**config.mk**
```make
export PLATFORM = asap7
export DESIGN_NAME = display_scan_controller
export DESIGN_NICKNAME = d
export VERILOG_FILES = /design/src/rtl/display_scan_controller.sv
export SDC_FILE = /design/constraint.sdc
export NUM_CORES = 1
export LEC_CHECK = 0
export BUFFER_PORTS_ARGS = -buffer_cell BUFx2_ASAP7_75t_R
export CORE_ASPECT_RATIO = 0.5
export CORE_MARGIN = 1.2
export CORE_UTILIZATION = 65
export CORNER = TC
export CTS_CLUSTER_SIZE = 10
export DETAILED_ROUTE_END_ITERATION = 16
export PLACE_DENSITY_LB_ADDON = 0.08
export SLEW_MARGIN = 20
export SYNTH_ARGS = -nofsm -noshare
export SYNTH_HDL_FRONTEND = slang
export SYNTH_SLANG_ARGS = --single-unit
export TNS_END_PERCENT = 20
```
**constraint.sdc**
```tcl
# times in ps, capacitances in fF
create_clock -name clk -period 430 [get_ports clk]
set_clock_uncertainty 5 [all_clocks]
set_input_delay 43 -clock clk [delete_from_list [all_inputs] [get_ports clk]]
set_output_delay 43 -clock clk [all_outputs]
set_load 5 [all_outputs]
```
**src/rtl/display_scan_controller.sv**
```systemverilog
// display_scan_controller
//
// Drives a four-digit, time-multiplexed seven-segment display from a binary
// millisecond count. A captured value is clamped, then converted to four BCD
// digits by an iterative shift-and-add-3 (double dabble) engine that takes
// one clock per input bit. The finished digits are committed to the display
// registers in a single cycle, so a half-converted number is never shown.
// Independently, a free-running scan scheduler steps through the four digit
// positions and presents one digit at a time to the shared segment decoder.
//
// Parameters:
//   REFRESH_DIV  clock cycles each digit is held before the scan advances (>= 2)
//   MAX_VALUE    ceiling applied to the captured value before conversion
//
// Ports:
//   clk           system clock
//   reset         asynchronous, active-high reset
//   value         binary millisecond count to display
//   load          one-cycle request to capture value and start a conversion
//   show_error    level; show the error code on every digit
//   blank         level; turn all anodes off
//   busy          high while a conversion is in progress
//   digit_value   BCD digit (or error code) for the active digit
//   digit_select  index of the active digit, 0 = rightmost
//   an            active-low anode enables, an[i] drives digit i

module display_scan_controller #(
    parameter int REFRESH_DIV = 50000,
    parameter int MAX_VALUE   = 9999
) (
    input  logic        clk,
    input  logic        reset,
    input  logic [13:0] value,
    input  logic        load,
    input  logic        show_error,
    input  logic        blank,
    output logic        busy,
    output logic [3:0]  digit_value,
    output logic [1:0]  digit_select,
    output logic [3:0]  an
);

    localparam int              DIV_W     = $clog2(REFRESH_DIV);
    localparam logic [DIV_W-1:0] DIV_LAST = DIV_W'(REFRESH_DIV - 1);
    localparam logic [13:0]     CLAMP     = 14'(MAX_VALUE);
    localparam logic [3:0]      BIT_LAST  = 4'd13;
    localparam logic [3:0]      ERR_CODE  = 4'hE;

    typedef enum logic [1:0] {
        IDLE,
        SHIFT,
        COMMIT
    } state_t;

    state_t             state;
    state_t             state_next;
    logic [3:0]         bit_cnt;
    logic [13:0]        bin_sr;
    logic [15:0]        bcd_sr;
    logic [15:0]        digit_reg;
    logic [DIV_W-1:0]   divider;

    // Combinational selection feeding the registered display outputs
    logic [3:0]         value_p0;
    logic [3:0]         an_p0;
    logic [3:0]         active_an;

    // ------------------------------------------------------------------
    // Helper functions
    // ------------------------------------------------------------------
    function automatic logic [13:0] clamp_value(input logic [13:0] v);
        return (v > CLAMP) ? CLAMP : v;
    endfunction

    // Double-dabble correction: any BCD nibble of 5 or more would exceed 9
    // after the next doubling, so bias it by 3 to force the carry.
    function automatic logic [15:0] add3_nibbles(input logic [15:0] b);
        logic [15:0] r;
        r = b;
        for (int i = 0; i < 4; i++) begin
            if (b[4*i +: 4] >= 4'd5) begin
                r[4*i +: 4] = b[4*i +: 4] + 4'd3;
            end
        end
        return r;
    endfunction

    // Position of the most significant nonzero digit; 0 when all digits are
    // zero so that the rightmost digit still lights and shows "0".
    function automatic logic [1:0] top_digit(input logic [15:0] d);
        logic [1:0] t;
        t = 2'd0;
        for (int i = 1; i < 4; i++) begin
            if (d[4*i +: 4] != 4'd0) begin
                t = 2'(i);
            end
        end
        return t;
    endfunction

    // ------------------------------------------------------------------
    // Conversion FSM
    // ------------------------------------------------------------------
    always_ff @(posedge clk or posedge reset) begin
        if (reset) begin
            state <= IDLE;
        end else begin
            state <= state_next;
        end
    end

    always_comb begin
        state_next = state;
        case (state)
            IDLE: begin
                if (load) begin
                    state_next = SHIFT;
                end
            end
            SHIFT: begin
                if (bit_cnt == BIT_LAST) begin
                    state_next = COMMIT;
                end
            end
            COMMIT: begin
                state_next = IDLE;
            end
            default: begin
                state_next = IDLE;
            end
        endcase
    end

    assign busy = (state != IDLE);

    // ------------------------------------------------------------------
    // Conversion datapath: shift registers carry no reset, the FSM gates
    // every use of their contents.
    // ------------------------------------------------------------------
    always_ff @(posedge clk) begin
        if (state == IDLE && load) begin
            bin_sr <= clamp_value(value);
            bcd_sr <= 16'd0;
        end else if (state == SHIFT) begin
            {bcd_sr, bin_sr} <= {add3_nibbles(bcd_sr), bin_sr} << 1;
        end
    end

    // Shift counter and committed digit registers
    always_ff @(posedge clk or posedge reset) begin
        if (reset) begin
            bit_cnt   <= 4'd0;
            digit_reg <= 16'd0;
        end else begin
            if (state == SHIFT) begin
                bit_cnt <= bit_cnt + 4'd1;
            end else begin
                bit_cnt <= 4'd0;
            end
            if (state == COMMIT) begin
                digit_reg <= bcd_sr;
            end
        end
    end

    // ------------------------------------------------------------------
    // Scan scheduler
    // ------------------------------------------------------------------
    always_ff @(posedge clk or posedge reset) begin
        if (reset) begin
            divider      <= '0;
            digit_select <= 2'd0;
        end else if (divider == DIV_LAST) begin
            divider      <= '0;
            digit_select <= digit_select + 2'd1;
        end else begin
            divider <= divider + DIV_W'(1);
        end
    end

    // ------------------------------------------------------------------
    // Display selection: blank overrides error, error overrides number
    // ------------------------------------------------------------------
    always_comb begin
        case (digit_select)
            2'd0:    active_an = 4'b1110;
            2'd1:    active_an = 4'b1101;
            2'd2:    active_an = 4'b1011;
            default: active_an = 4'b0111;
        endcase

        value_p0 = digit_reg[{digit_select, 2'b00} +: 4];
        an_p0    = (digit_select <= top_digit(digit_reg)) ? active_an : 4'b1111;

        if (show_error) begin
            value_p0 = ERR_CODE;
            an_p0    = active_an;
        end
        if (blank) begin
            value_p0 = 4'd0;
            an_p0    = 4'b1111;
        end
    end

    // Registered display outputs, one cycle behind digit_select
    always_ff @(posedge clk or posedge reset) begin
        if (reset) begin
            digit_value <= 4'd0;
            an          <= 4'b1111;
        end else begin
            digit_value <= value_p0;
            an          <= an_p0;
        end
    end

endmodule

```
## Word-level counts from Yosys, hierarchy flattened

Index checks and enable logic that the tools add are counted.

| storage, ports and cells | value |
|---|---|
| output and inout port bits | 11 |
| register bits | 78 |
| input port bits | 19 |

| operators by class | value |
|---|---|
| equality and inequality tests | 8 |
| add/subtract/negate cells | 7 |
| multiplexer cells | 21 |
| reductions and logical operators | 9 |
| $lt $le $gt $ge | 6 |
| shift operators | 1 |

Operators with widths:

| kind | count |
|---|---|
| $mux W14 | 3 |
| $mux W4 | 9 |
| $add A16 B1 Y16 const B | 1 |
| $eq A16 B16 Y1 const B | 1 |
| $ge A4 B3 Y1 const B | 4 |
| $mux W16 | 1 |
| $shiftx A16 B5 Y4 | 1 |
| $gt A14 B14 Y1 const B | 1 |
| $add A4 B2 Y4 const B | 3 |
| $pmux W4 S3 | 1 |
| $reduce_bool A4 Y1 | 3 |
| $mux W2 | 4 |
| $add A4 B1 Y4 const B | 1 |
| $eq A2 B1 Y1 const B | 2 |
| $eq A2 B2 Y1 const B | 2 |
| $eq A4 B4 Y1 const B | 1 |
| $logic_not A2 Y1 | 2 |
| $ne A2 B2 Y1 const B | 2 |
| $pmux W2 S2 | 1 |
| $reduce_bool A2 Y1 | 2 |
| $add A3 B2 Y3 const B | 1 |
| $mux W3 | 1 |
| $add A2 B1 Y2 const B | 1 |
| $le A2 B2 Y1 | 1 |
| 3 further kinds | 3 |

## Depth between registers and ports, before layout

Gate-level depths: netlist (run 1).

| depth | value |
|---|---|
| depth in word-level cells | 8 |
| gate-level depth with buffers | 7 |
| depth with buffers taken out | 4 |

## Worst setup path after synthesis (run 1)

OpenSTA, ideal clock, no wires.

| path | value |
|---|---|
| path kind | reg-to-reg |
| from | register divider[0] |
| to | register divider[10] |
| period minus slack after synthesis | 256.9 ps |
| arrival | 233.0 ps |
| path slack | 173.1 ps |
| stages on the path, launching flop included | 6 |
| required time | 406.1 ps |
| buffers on the path | 1 |
| cell sequence | DFFASRHQNx1 OR4x1 BUFx6f OR3x1 OR2x2 XOR2x2 |

| on the way | value |
|---|---|
| cells in the longest elaborated chain, start to end | 2 |
| elaborated cells between the ends (all ways) | 3 |
| classes of those cells | 1 x add/sub; 1 x eq/ne; 1 x mux |

Ends and longest elaborated chain:

| element | line | RTL |
|---|---|---|
| from (decl) | 61 | `logic [DIV_W-1:0] divider;` |
| from (signal assigned) | 177 | `divider <= divider + DIV_W'(1);` |
| $add A16 B1 Y16 / $eq A16 B16 Y1 (equally long branches) | 177, 173 |  |
| $mux W16 * | 173 | `end else if (divider == DIV_LAST) begin` |

Every way passes the cells marked *; elsewhere a longest branch is shown, timed or not.
A chain may end at the register's enable or synchronous reset.

## Final worst setup path (run 1)

| path | value |
|---|---|
| from | register digit_select[1] |
| to | output port digit_select[1] |

RTL lines:

| element | line | RTL |
|---|---|---|
| from (decl) | 39 | `output logic [1:0] digit_select,` |
| from (signal assigned) | 175 | `digit_select <= digit_select + 2'd1;` |

No word-level cell between the ends.

==> results of run 1 <==
-- worst max-delay path, delay by kind of cell (launching register included) --
family,cells,cell delay [ps]
DFF,1,108
buffers and inverters,2,99
-- cells in the mapped netlist (all sizes together), types with 11 or more instances --
cell type and n:
OA21 17, OA211 11, AOI21 12, OR3 15
DFFASRHQN 48, AND3 21, INV 38, NOR2 22
BUF 27, NAND2 24, DFFHQN 30, AO21 35
-- logic make-up (layout without fill, tap and decap cells) --
kind of cell | count (synthesis) | after routing
other cells | 1 | 48
compound gates | 109 | 109
xor+xnor | 13 | 13
flops | 78 | 78
simple gates | 114 | 114
buf+inv | 65 | 89
-- cell type report --
cell class | count | area, um2
sequential | 78 | 26.94
multi-input combinational | 236 | 24.84
fill | 389 | 19.90
timing repair buffer | 36 | 2.668
tie | 48 | 2.100
inverter | 38 | 1.691
clock buffer | 12 | 1.443
tap | 46 | 1.341
clock inverter | 3 | 0.2187
-- worst max-delay path by stage --
stage | depth (start not counted) | slack [ps] | from | endpoint
2_1_floorplan | 5 | 173 | divider[0]$_DFF_PP0_ | divider[10]$_DFF_PP0_
3_3_place_gp | 5 | 128 | state[1]$_DFFE_PP0P_ | bin_sr[4]$_DFFE_PP_
3_5_place_dp | 5 | 125 | state[1]$_DFFE_PP0P_ | bin_sr[5]$_DFFE_PP_
4_1_cts | 2 | 112 | digit_select[1]$_DFFE_PP0P_ | digit_select[1]
5_1_grt | 2 | 100 | digit_select[1]$_DFFE_PP0P_ | digit_select[1]
6_report | 2 | 107 | digit_select[1]$_DFFE_PP0P_ | digit_select[1]
-- through the flow --
step,util (%),hold WS [ps]
2_1_floorplan,-,45.18
3_3_place_gp,73.07,50.90
3_5_place_dp,73.07,50.31
4_1_cts,75.39,0.1286
5_1_grt,75.48,6.795
6_report,75.48,8.795
-- layer usage --
layer | vias to the layer above | part of all wire, %
M5 | 0 | 1.5
M4 | 23 | 11
M2 | 2041 | 39
M6 | 0 | 0
M1 | 1406 | -
M3 | 246 | 48
M7 | - | 0
-- what timing repair did --
item	CTS	global route
hold endpoints to repair	4	1
setup buffers	0	0
hold buffers	3	1
resized for setup	0	0
-- power breakdown --
group	switching, mW	internal [mW]	total (mW)
registers	0.0743	0.289	0.364
logic	0.148	0.160	0.308
clock network	0.0697	0.0636	0.133
total	0.292	0.513	0.805
==> results.txt, run 1 <==
- Number of DRC violations after detailed routing: 0
- In this run, CTS created clock tree buffers numbering 9.
- The detailed router finished its first iteration with approximately 100 violations.
- Startpoint-to-endpoint class of the critical path: flop to primary output
* Startpoint of the lowest-slack hold path: blank
* Final critical path time including I/O delays and setup: approximately 320 ps
* Routed length on M4: 101 um
- The repair_antennas step left the layout with diodes totalling 0.
* Pin slew with the least headroom to its limit: 206.3 ps
* Register-to-Register Setup Slack: 117 ps
- Critical-path cell list: INVx1 > BUFx2
* Post-Layout Inst Area: 61.25 um2
* Via count of the first global-routing pass: 3,324
- Overall power: 0.8046 mW
- Adder and majority cell fraction of the synthesized area: 0%
- Combinational family with the most area after synthesis: compound AO/OA/AOI/OAI gates
* Share of Yosys cell area claimed by the top area cell type: 32.52%
- The count of nets left with antenna violations once routing finished came out at 0.
- Setup slack on the critical path of the routed design comes to 107.0 ps.
- Max Clk Rate: 3096 MHz
- Capturing element type of the critical path: primary output
- Clock tree synthesis found a total of approximately 80 sinks.
- Of the total synthesized cell area, the portion taken by XOR and XNOR cells is 3.726%.
* Routed M2 length: around 350 um
* Top_reg_cell synth: DFFASRHQNx1_ASAP7_75t_R
* Sequential area share after synthesis: 48.15%
- Number of cells produced by synthesis: 380
- After synthesis, the cell types taking the most area are DFFASRHQNx1_ASAP7_75t_R (33%), DFFHQNx1_ASAP7_75t_R (16%), AO21x1_ASAP7_75t_R (5.3%).
* Number of cells on the worst reg-to-reg path: 4
* GRT M2 Usage: 19.53%
* Clk slew on worst S/H paths: between 20 and 25 ps
* Total Nets Final: 466
* Leakage component of the power: 43.85 nW
- GRT Residual Overflow: 0
- In this run the critical register-to-register path is launched from state[1]$_DFFE_PP0P_.
* Maximum number of pins on one net before global-route repair: 49
- Along the worst hold path, the cell count comes to 3.
* Post-Route WL: 894 um
- Wire per inst: 1.799 um
- Mapped cell area: 55.96 um2
- The floorplan has 23 rows.
* Die ar.: 139.1 um2
- Total setup violations reported at the end of the flow: 0
* Placement-stage cell area: 59.30 um2
* Kind of start point of the critical path: flop
* Worst slew margin relative to its limit: ~36%
- The library cells used most frequently in the layout, excluding fill and tap cells, are DFFASRHQNx1_ASAP7_75t_R (48), TIEHIx1_ASAP7_75t_R (48), INVx1_ASAP7_75t_R (36).
- The flow ran to the end, and the final reports show no timing, DRC or antenna violations.
* Cell type with the largest total area after synthesis: DFFASRHQNx1_ASAP7_75t_R
- The tree is rooted in a BUFx4_ASAP7_75t_R.
- Fraction of the cycle the final worst path needs: 75.12%
- After synthesis, the mean cell area works out to 0.1473 um2.
- Weighted congestion reported at the end of routability-driven placement: 0.5436
* Worst reg2reg endpoint: bin_sr[13]$_DFFE_PP_
- Warnings from Yosys: 1
* Final hold violation count: 0
* Maximum buffer depth of the clock tree: 2
* Peak supply drop: roughly 5.8 mV
- Worst min path class: input port to flop
- The finished layout holds 497 standard cells, fillers aside.
* Hold EP: digit_value[1]$_DFF_PP0_
- Worst-case setup slack after placement: roughly 120 ps
- Number of vias in the routed layout: 3,716
- 30 I/O pins were placed.
- After detailed placement, the design holds a cell count of between 400 and 500.
- Area fraction in compound gates after synthesis: approximately 22%
* First-pass iteration count of the detailed router: 4
- In this design, the stage delay of the slowest critical-path cell is around 110 ps.
* Pins over their slew limit: 0
* Required time reported for the critical path endpoint: 382 ps
- Drt via density: 7.477
- The clock reaches the later pin of the worst-skew pair after 64 ps.
- Area of the core: 81.15 um2
- TritonCTS built the clock tree.
- Setup repair after global routing left no endpoint under its margin.
* Number of storage elements in the synthesis netlist: 78
* Most used routing layer: M2
* Overall routing resource usage: 8.294%
- Summing the areas of all and, or, nand and nor instances in the mapped netlist gives 18.92% of the synthesized area.
- The routed design uses between 400 and 500 um of M3 wire.
- In the global route stage, M3 resource usage came out at 15.95%.
- In the final layout, the share of cells above drive strength 1 is 24.61%.
* Starting density of the core: 68.95%
* Worst Path Max Fanout: 15
- Relative area change from synthesis to final layout: 9.458%
- The die is around 9 um tall.
* TNS Setup: 0 ps
- Synthesis instantiated 35 different standard cells from the library.
* X dimension of the die: between 15 and 20 um
- Once detailed placement completed, the half-perimeter wirelength came to 659.2 um.
* Total of buffers placed on input and output ports: 29
* H-tree level count: 3
- Slowest cell on crit path: DFFASRHQNx1_ASAP7_75t_R
* Proportion of synthesized flip-flops having asynchronous set or reset: about three fifths
- Across the run, the number of max-cap violations was 0.
* Power density over the cells: between 10,000 and 15,000 nW/um2
* WP data arrival: between 200 and 300 ps
- Global routing used roughly 3.1% of the available M4 tracks.
- First-pass GRT wire length: 1.511 mm
Note: power is estimated with default switching activity, not from simulation.
==> run 2, diff against run 1 <==
- CORE_UTILIZATION: 65 -> 60
- clock period: 430 -> 305 ps (I/O delays scaled with it)
==> results.txt, run 2 (synthesis gave the netlist of run 1 again) <==
* Total of buffers placed on input and output ports: 29 (unchanged)
- Total Nets Final: 489 (+4.9%)
- H-tree level count: 3 (unchanged)
- Layout cell share with drive strength beyond 1: 28.00% (+3.4 points)
- The worst path needs 278.9 ps of the cycle, external delays included.
* Leakage component of the power: 46.29 nW (+5.6%)
- The total negative slack is 0 ps (unchanged).
- The worst voltage drop across the vdd grid is 5.862 mV (+0.59%).
* Antenna viol nets, final: 0 (unchanged)
- The ratio of total power to cell area came to 18,110 nW/um2 (+38%).
- The transition time of the tightest slew-check pin is 145.5 ps (-60.82 ps).
* Die height: 9.229 um (+3.0%)
* Die ar.: 148.2 um2 (+6.5%)
- The number of endpoints failing setup at the final stage came to 0 (unchanged).
- The core region area was 88.18 um2 (+8.7%).
- Number of cells upsized or downsized after cts: 0 (unchanged)
- The post-route DRC violation count came to 0 (unchanged).
- Insertion delay to the later sink of the worst-skew pair: 63 ps (about the same)
- Final hold violation count: 0 (unchanged)
- Walking the worst path, the cells encountered are OR4x1 > OR3x1 > OR2x2 > XOR2x2.
- Startpoint-to-endpoint class of the critical path: flop to flop
- Overall power: 1.143 mW (+42%)
- The effective utilization at floorplan came to 63.46% (-5.5 points).
* Post-CTS setup buffers: 0 (unchanged)
* Weighted congestion reported at the end of routability-driven placement: 0.5571 (+2.5%)
- The via count of the first global-routing pass is 3,467 (+4.3%).
* Post-layout utilization of the core: 71.58% (-3.9 points)
- Clk slew on worst S/H paths: 24 ps (about the same)
- The highest fanout seen on the critical path is 8 (-7).
* Number of diodes: 0 (unchanged)
- Fraction of the cycle the final worst path needs: 91.43%
- The final-layout worst hold slack is 4.325 ps (-4.470 ps).
* Total clock buffers created by CTS: 9 (unchanged)
* Number of vias in the routed layout: 3,790 (+2.0%)
- Setup repair after global routing left no endpoint under its margin.
* CTS root buf: BUFx4_ASAP7_75t_R
* CTS sink cnt: 78 (unchanged)
* Maximum number of pins on one net before global-route repair: 33 (-33%)
- The delay of the slowest critical-path stage came to 76 ps (-32 ps).
* WP data arrival: 320 ps (+45 ps)
- The first-pass GRT wire length was 1.630 mm (+7.9%).
- Post-CTS Hold Fix Bufs: 19 (+16)
- The slack of the worst reg-to-reg path came to 26 ps (-91 ps).
* Pins over their slew limit: 0 (unchanged)
- Worst slew margin relative to its limit: 54.54% (+19 points)
* Number of max-capacitance violations reported: 0 (unchanged)
* Worst min path class: input port to flop
* Maximum buffer depth of the clock tree: 2 (unchanged)
- Required time reported for the critical path endpoint: 346 ps (-36 ps)
- Max Clk Rate: 3586 MHz
* HPWL Detailed: 695.4 um (+5.5%)
- The worst setup path is captured at a flop.
* GRT Residual Overflow: 0 (unchanged)
- The violation count after the first detailed-routing iteration was 55 (-47%).
- The placement row count is 24 (+4.3%).
- Post-Route WL: 961 um (+7.5%)
- The total I/O pin count is 30 (unchanged).
* Drt via density: 7.247 (-3.1%)
* Kind of start point of the critical path: flop
- Post-Layout Inst Area: 63.12 um2 (+3.0%)
- CTS tree: built
- Relative area change from synthesis to final layout: 12.79%
- Fillers: 451 (+16%)
- The flow ran to the end, and the final reports show no timing, DRC or antenna violations.
* Placement-stage cell area: 60.11 um2 (+1.4%)
- Leading cell types in the layout, fill and taps excluded: BUFx2_ASAP7_75t_R (49), DFFASRHQNx1_ASAP7_75t_R (48), TIEHIx1_ASAP7_75t_R (48)
* X dimension of the die: 16.06 um (+3.5%)
- The library cell used most frequently in the layout, excluding fill and tap cells, is BUFx2_ASAP7_75t_R.
- Wire per inst: 1.837 um (+2.2%)
* First-pass iteration count of the detailed router: 3 (-1)
- The total track usage is 8.236% (-0.058 points).
- Slowest cell on crit path: DFFASRHQNx1_ASAP7_75t_R
-- run 2: area by class of cell --
class	count	area, um2	area share, %
tie cells	48	2.100	3.326
inverters	38	1.691	2.680
clock buffers	14	1.531	2.426
well taps	48	1.400	2.218
multi-input cells	236	24.84	39.36
flip-flops and latches	78	26.94	42.69
clock inverters	2	0.08748	0.1386
repair buffers	59	4.520	7.161
-- run 2: routing by layer --
| metal | global-route usage, % | wire length (um) |
|---|---|---|
| M7 | 0 | 0 |
| M6 | 0 | 0 |
| M5 | 1.703 | 13 |
| M4 | 3.168 | 90 |
| M3 | 16.55 | 483 |
| M2 | 18.57 | 374 |
-- run 2: stage by stage --
stage	cells	setup slack, ps
6_report	523	26.14
2_1_floorplan	427	48.11
5_1_grt	523	14.04
3_5_place_dp	488	33.61
4_1_cts	523	25.67
3_3_place_gp	488	36.03
-- run 2: path summary, 6_finish.rpt --
check,startpoint,end,cells after the start
setup / recovery,divider[1]$_DFF_PP0_,divider[10]$_DFF_PP0_,4
hold / removal,value[12],bin_sr[12]$_DFFE_PP_,3
setup reg to reg,divider[1]$_DFF_PP0_,divider[10]$_DFF_PP0_,4
hold reg to reg,bin_sr[13]$_DFFE_PP_,bcd_sr[0]$_SDFFE_PP0P_,1
max in group asynchronous,reset,divider[7]$_DFF_PP0_,5
min in group asynchronous,reset,divider[3]$_DFF_PP0_,4
-- run 2: where the power goes --
part           internal (mW)  switching, mW  total, mW
clock                 0.0887         0.0967      0.185
sequential             0.408          0.105      0.513
combinational          0.235          0.210      0.445
-- run 2: critical path, delay by kind of cell, from the launching register on --
kind | cells | cell delay [ps]
flip-flops | 1 | 76
XOR/XNOR | 1 | 33
AND/OR/NAND/NOR | 3 | 147
==> run 3, diff against run 2 <==
- BUFFER_PORTS_ARGS: -buffer_cell BUFx2_ASAP7_75t_R -> -buffer_cell BUFx3_ASAP7_75t_R
- CORE_ASPECT_RATIO: 0.5 -> 1.4
- CORE_UTILIZATION: 60 -> 55
==> results.txt, run 3 (synthesis gave the netlist of run 1 again) <==
- The total track usage was 7.259% (-0.98 points).
- The transition time of the tightest slew-check pin was 141.7 ps (-3.766 ps).
- The number of buffers created by CTS is 9 (unchanged).
- The number of vias in the routed layout is 3,658 (-3.5%).
- Layout cell share with drive strength beyond 1: 28.27% (+0.27 points)
- Capturing element type of the critical path: flop
- The final layout net count is 488 (-0.20%).
- The placement row count was 43 (+79%).
* Worst Hold Margin: 3.481 ps (-0.8446 ps)
- The leakage power is 47.83 nW (+3.3%).
- The total negative slack came to 0 ps (unchanged).
- The flow ran to the end, and the final reports show no timing, DRC or antenna violations.
* X dimension of the die: 10.92 um (-32%)
* Total of buffers placed on input and output ports: 29 (unchanged)
- The routed length on M3 was 489 um (+1.2%).
* Max Clk Rate: 3596 MHz (+0.28%)
- The sum of M4 wire segment lengths after detailed routing was 53 um (-41%).
- The first-pass GRT wire length is 1.529 mm (-6.2%).
- The path class of the tightest hold or removal check is input port to asynchronous set/reset pin.
- The clock-pin transition on the worst setup and hold timing paths came to 24 ps (about the same).
- The period utilization came to 91.17% (-0.26 points).
- The effective utilization at floorplan was 56.85% (-6.6 points).
- The post-detailed-route via-to-cell ratio is 6.532 (-9.9%).
* Relative area change from synthesis to final layout: 15.82%
* Startpoint-to-endpoint class of the critical path: flop to flop
- The number of hold violations in the final report was 0 (unchanged).
- Number of diodes: 0 (unchanged)
- Fillers: 568 (+26%)
- The die height came to 14.33 um (+55%).
- The post-DP HPWL was 663.5 um (-4.6%).
- The maximum number of pins on one net before global-route repair is 32 (-3.0%).
* Top-level I/O count: 30 (unchanged)
- The max-slew violation total from the final report came to 0 (unchanged).
- Leading cell types in the layout, fill and taps excluded: DFFASRHQNx1_ASAP7_75t_R (48), TIEHIx1_ASAP7_75t_R (48), BUFx3_ASAP7_75t_R (40)
* CTS sink cnt: 78 (unchanged)
- The relative slew slack is 55.72% (+1.2 points).
- First-pass iteration count of the detailed router: 4 (+1)
* CTS root buf: BUFx4_ASAP7_75t_R
* Die ar.: 156.6 um2 (+5.7%)
- STA classifies the critical path startpoint as a flop.
- Maximum buffer depth of the clock tree: 2 (unchanged)
- GRT Residual Overflow: 0 (unchanged)
- The number of endpoints failing setup at the final stage was 0 (unchanged).
* Power density over the cells: 17,960 nW/um2 (-0.81%)
- Worst Path Max Fanout: 8 (unchanged)
- The minimum clock period was 278.1 ps (-0.7845 ps).
* Routed M2 length: 330 um (-12%)
* Required time reported for the critical path endpoint: 345 ps (about the same)
- WP data arrival: 318 ps (-2 ps)
* H-tree level count: 3 (unchanged)
- The wire length reported by the detailed router came to 895 um (-6.9%).
- Number of max-capacitance violations reported: 0 (unchanged)
- TritonCTS built the clock tree.
- The remaining antenna violation count was 0 (unchanged).
- The via count of the first global-routing pass was 3,432 (-1.0%).
* Number of DRC violations after detailed routing: 0 (unchanged)
- Weighted congestion reported at the end of routability-driven placement: 0.5502 (-1.2%)
* Initial drt markers: 100 (+82%)
- Insertion delay to the later sink of the worst-skew pair: 63 ps (about the same)
- The worst voltage drop across the vdd grid was 6.066 mV (+3.5%).
* Area of the core: 98.43 um2 (+12%)
- The count of cells resized by post-cts repair came to 0 (unchanged).
- Setup repair after global routing left no endpoint under its margin.
- Wire per inst: 1.598 um (-13%)
## run 3: changes by cell type in the layout (fill, tap and decap cells not counted), sizes merged
cell / change
INV: -1
## run 3: stage by stage
stage | setup WS, ps | util [%] | cells | cell area, um2 | power (mW)
after floorplan | 48.11 | - | 427 | 58.01 | 0.9250
after global placement | 36.61 | 62.57 | 526 | 61.59 | 0.9514
after detailed placement | 32.94 | 62.57 | 526 | 61.59 | 0.9585
after CTS | 26.50 | 65.84 | 560 | 64.81 | 1.167
final | 26.93 | 65.84 | 560 | 64.81 | 1.164
after global routing | 16.71 | 65.84 | 560 | 64.81 | 1.206
## run 3: repair_timing
item | CTS | global route
hold buffers | 18 | 0
hold endpoints to repair | 45 | 0
setup buffers | 0 | 0
## run 3: final timing paths
path                                            from                       end  slack, ps  cells past startpoint
worst max register to register  divider[1]$_DFF_PP0_     divider[10]$_DFF_PP0_         27                      4
worst min-delay path                           reset      divider[5]$_DFF_PP0_          3                      3
max in group asynchronous                      reset  digit_reg[2]$_DFFE_PP0P_        190                      4
min in group clk                           value[12]      bin_sr[12]$_DFFE_PP_          4                      3
worst min register to register  bin_sr[13]$_DFFE_PP_    bcd_sr[0]$_SDFFE_PP0P_         47                      1
worst max-delay path            divider[1]$_DFF_PP0_     divider[10]$_DFF_PP0_         27                      4
## run 3: cell type report
class	instances	area, um2	area share (%)
repair buffers	58	4.811	7.424
clock inverters	1	0.07290	0.1125
multi-input cells	236	24.84	38.34
clock buffers	15	1.837	2.835
inverters	38	1.691	2.610
tie cells	48	2.100	3.240
flip-flops and latches	78	26.94	41.57
well taps	86	2.508	3.870
## run 3: power by group
group          switching (mW)  total (mW)  internal [mW]
registers               0.102       0.510          0.408
clock network           0.101       0.211          0.110
logic                   0.207       0.443          0.236
## run 3: per-layer routing
layer	global-route usage (%)	share of wire [%]	vias up
M4	2.119	5.9	16
M1	-	-	1451
M3	15.93	55	150
M5	2.467	2.1	3
M2	14.69	37	2038
M6	0	0.22	0
M7	0	0	-
## run 3: worst max-delay path: stages, from the launching register on
cell and delay [ps]:
DFFASRHQNx1_ASAP7_75t_R 76, OR4x1_ASAP7_75t_R 71, OR3x1_ASAP7_75t_R 46, OR2x2_ASAP7_75t_R 29, XOR2x2_ASAP7_75t_R 33
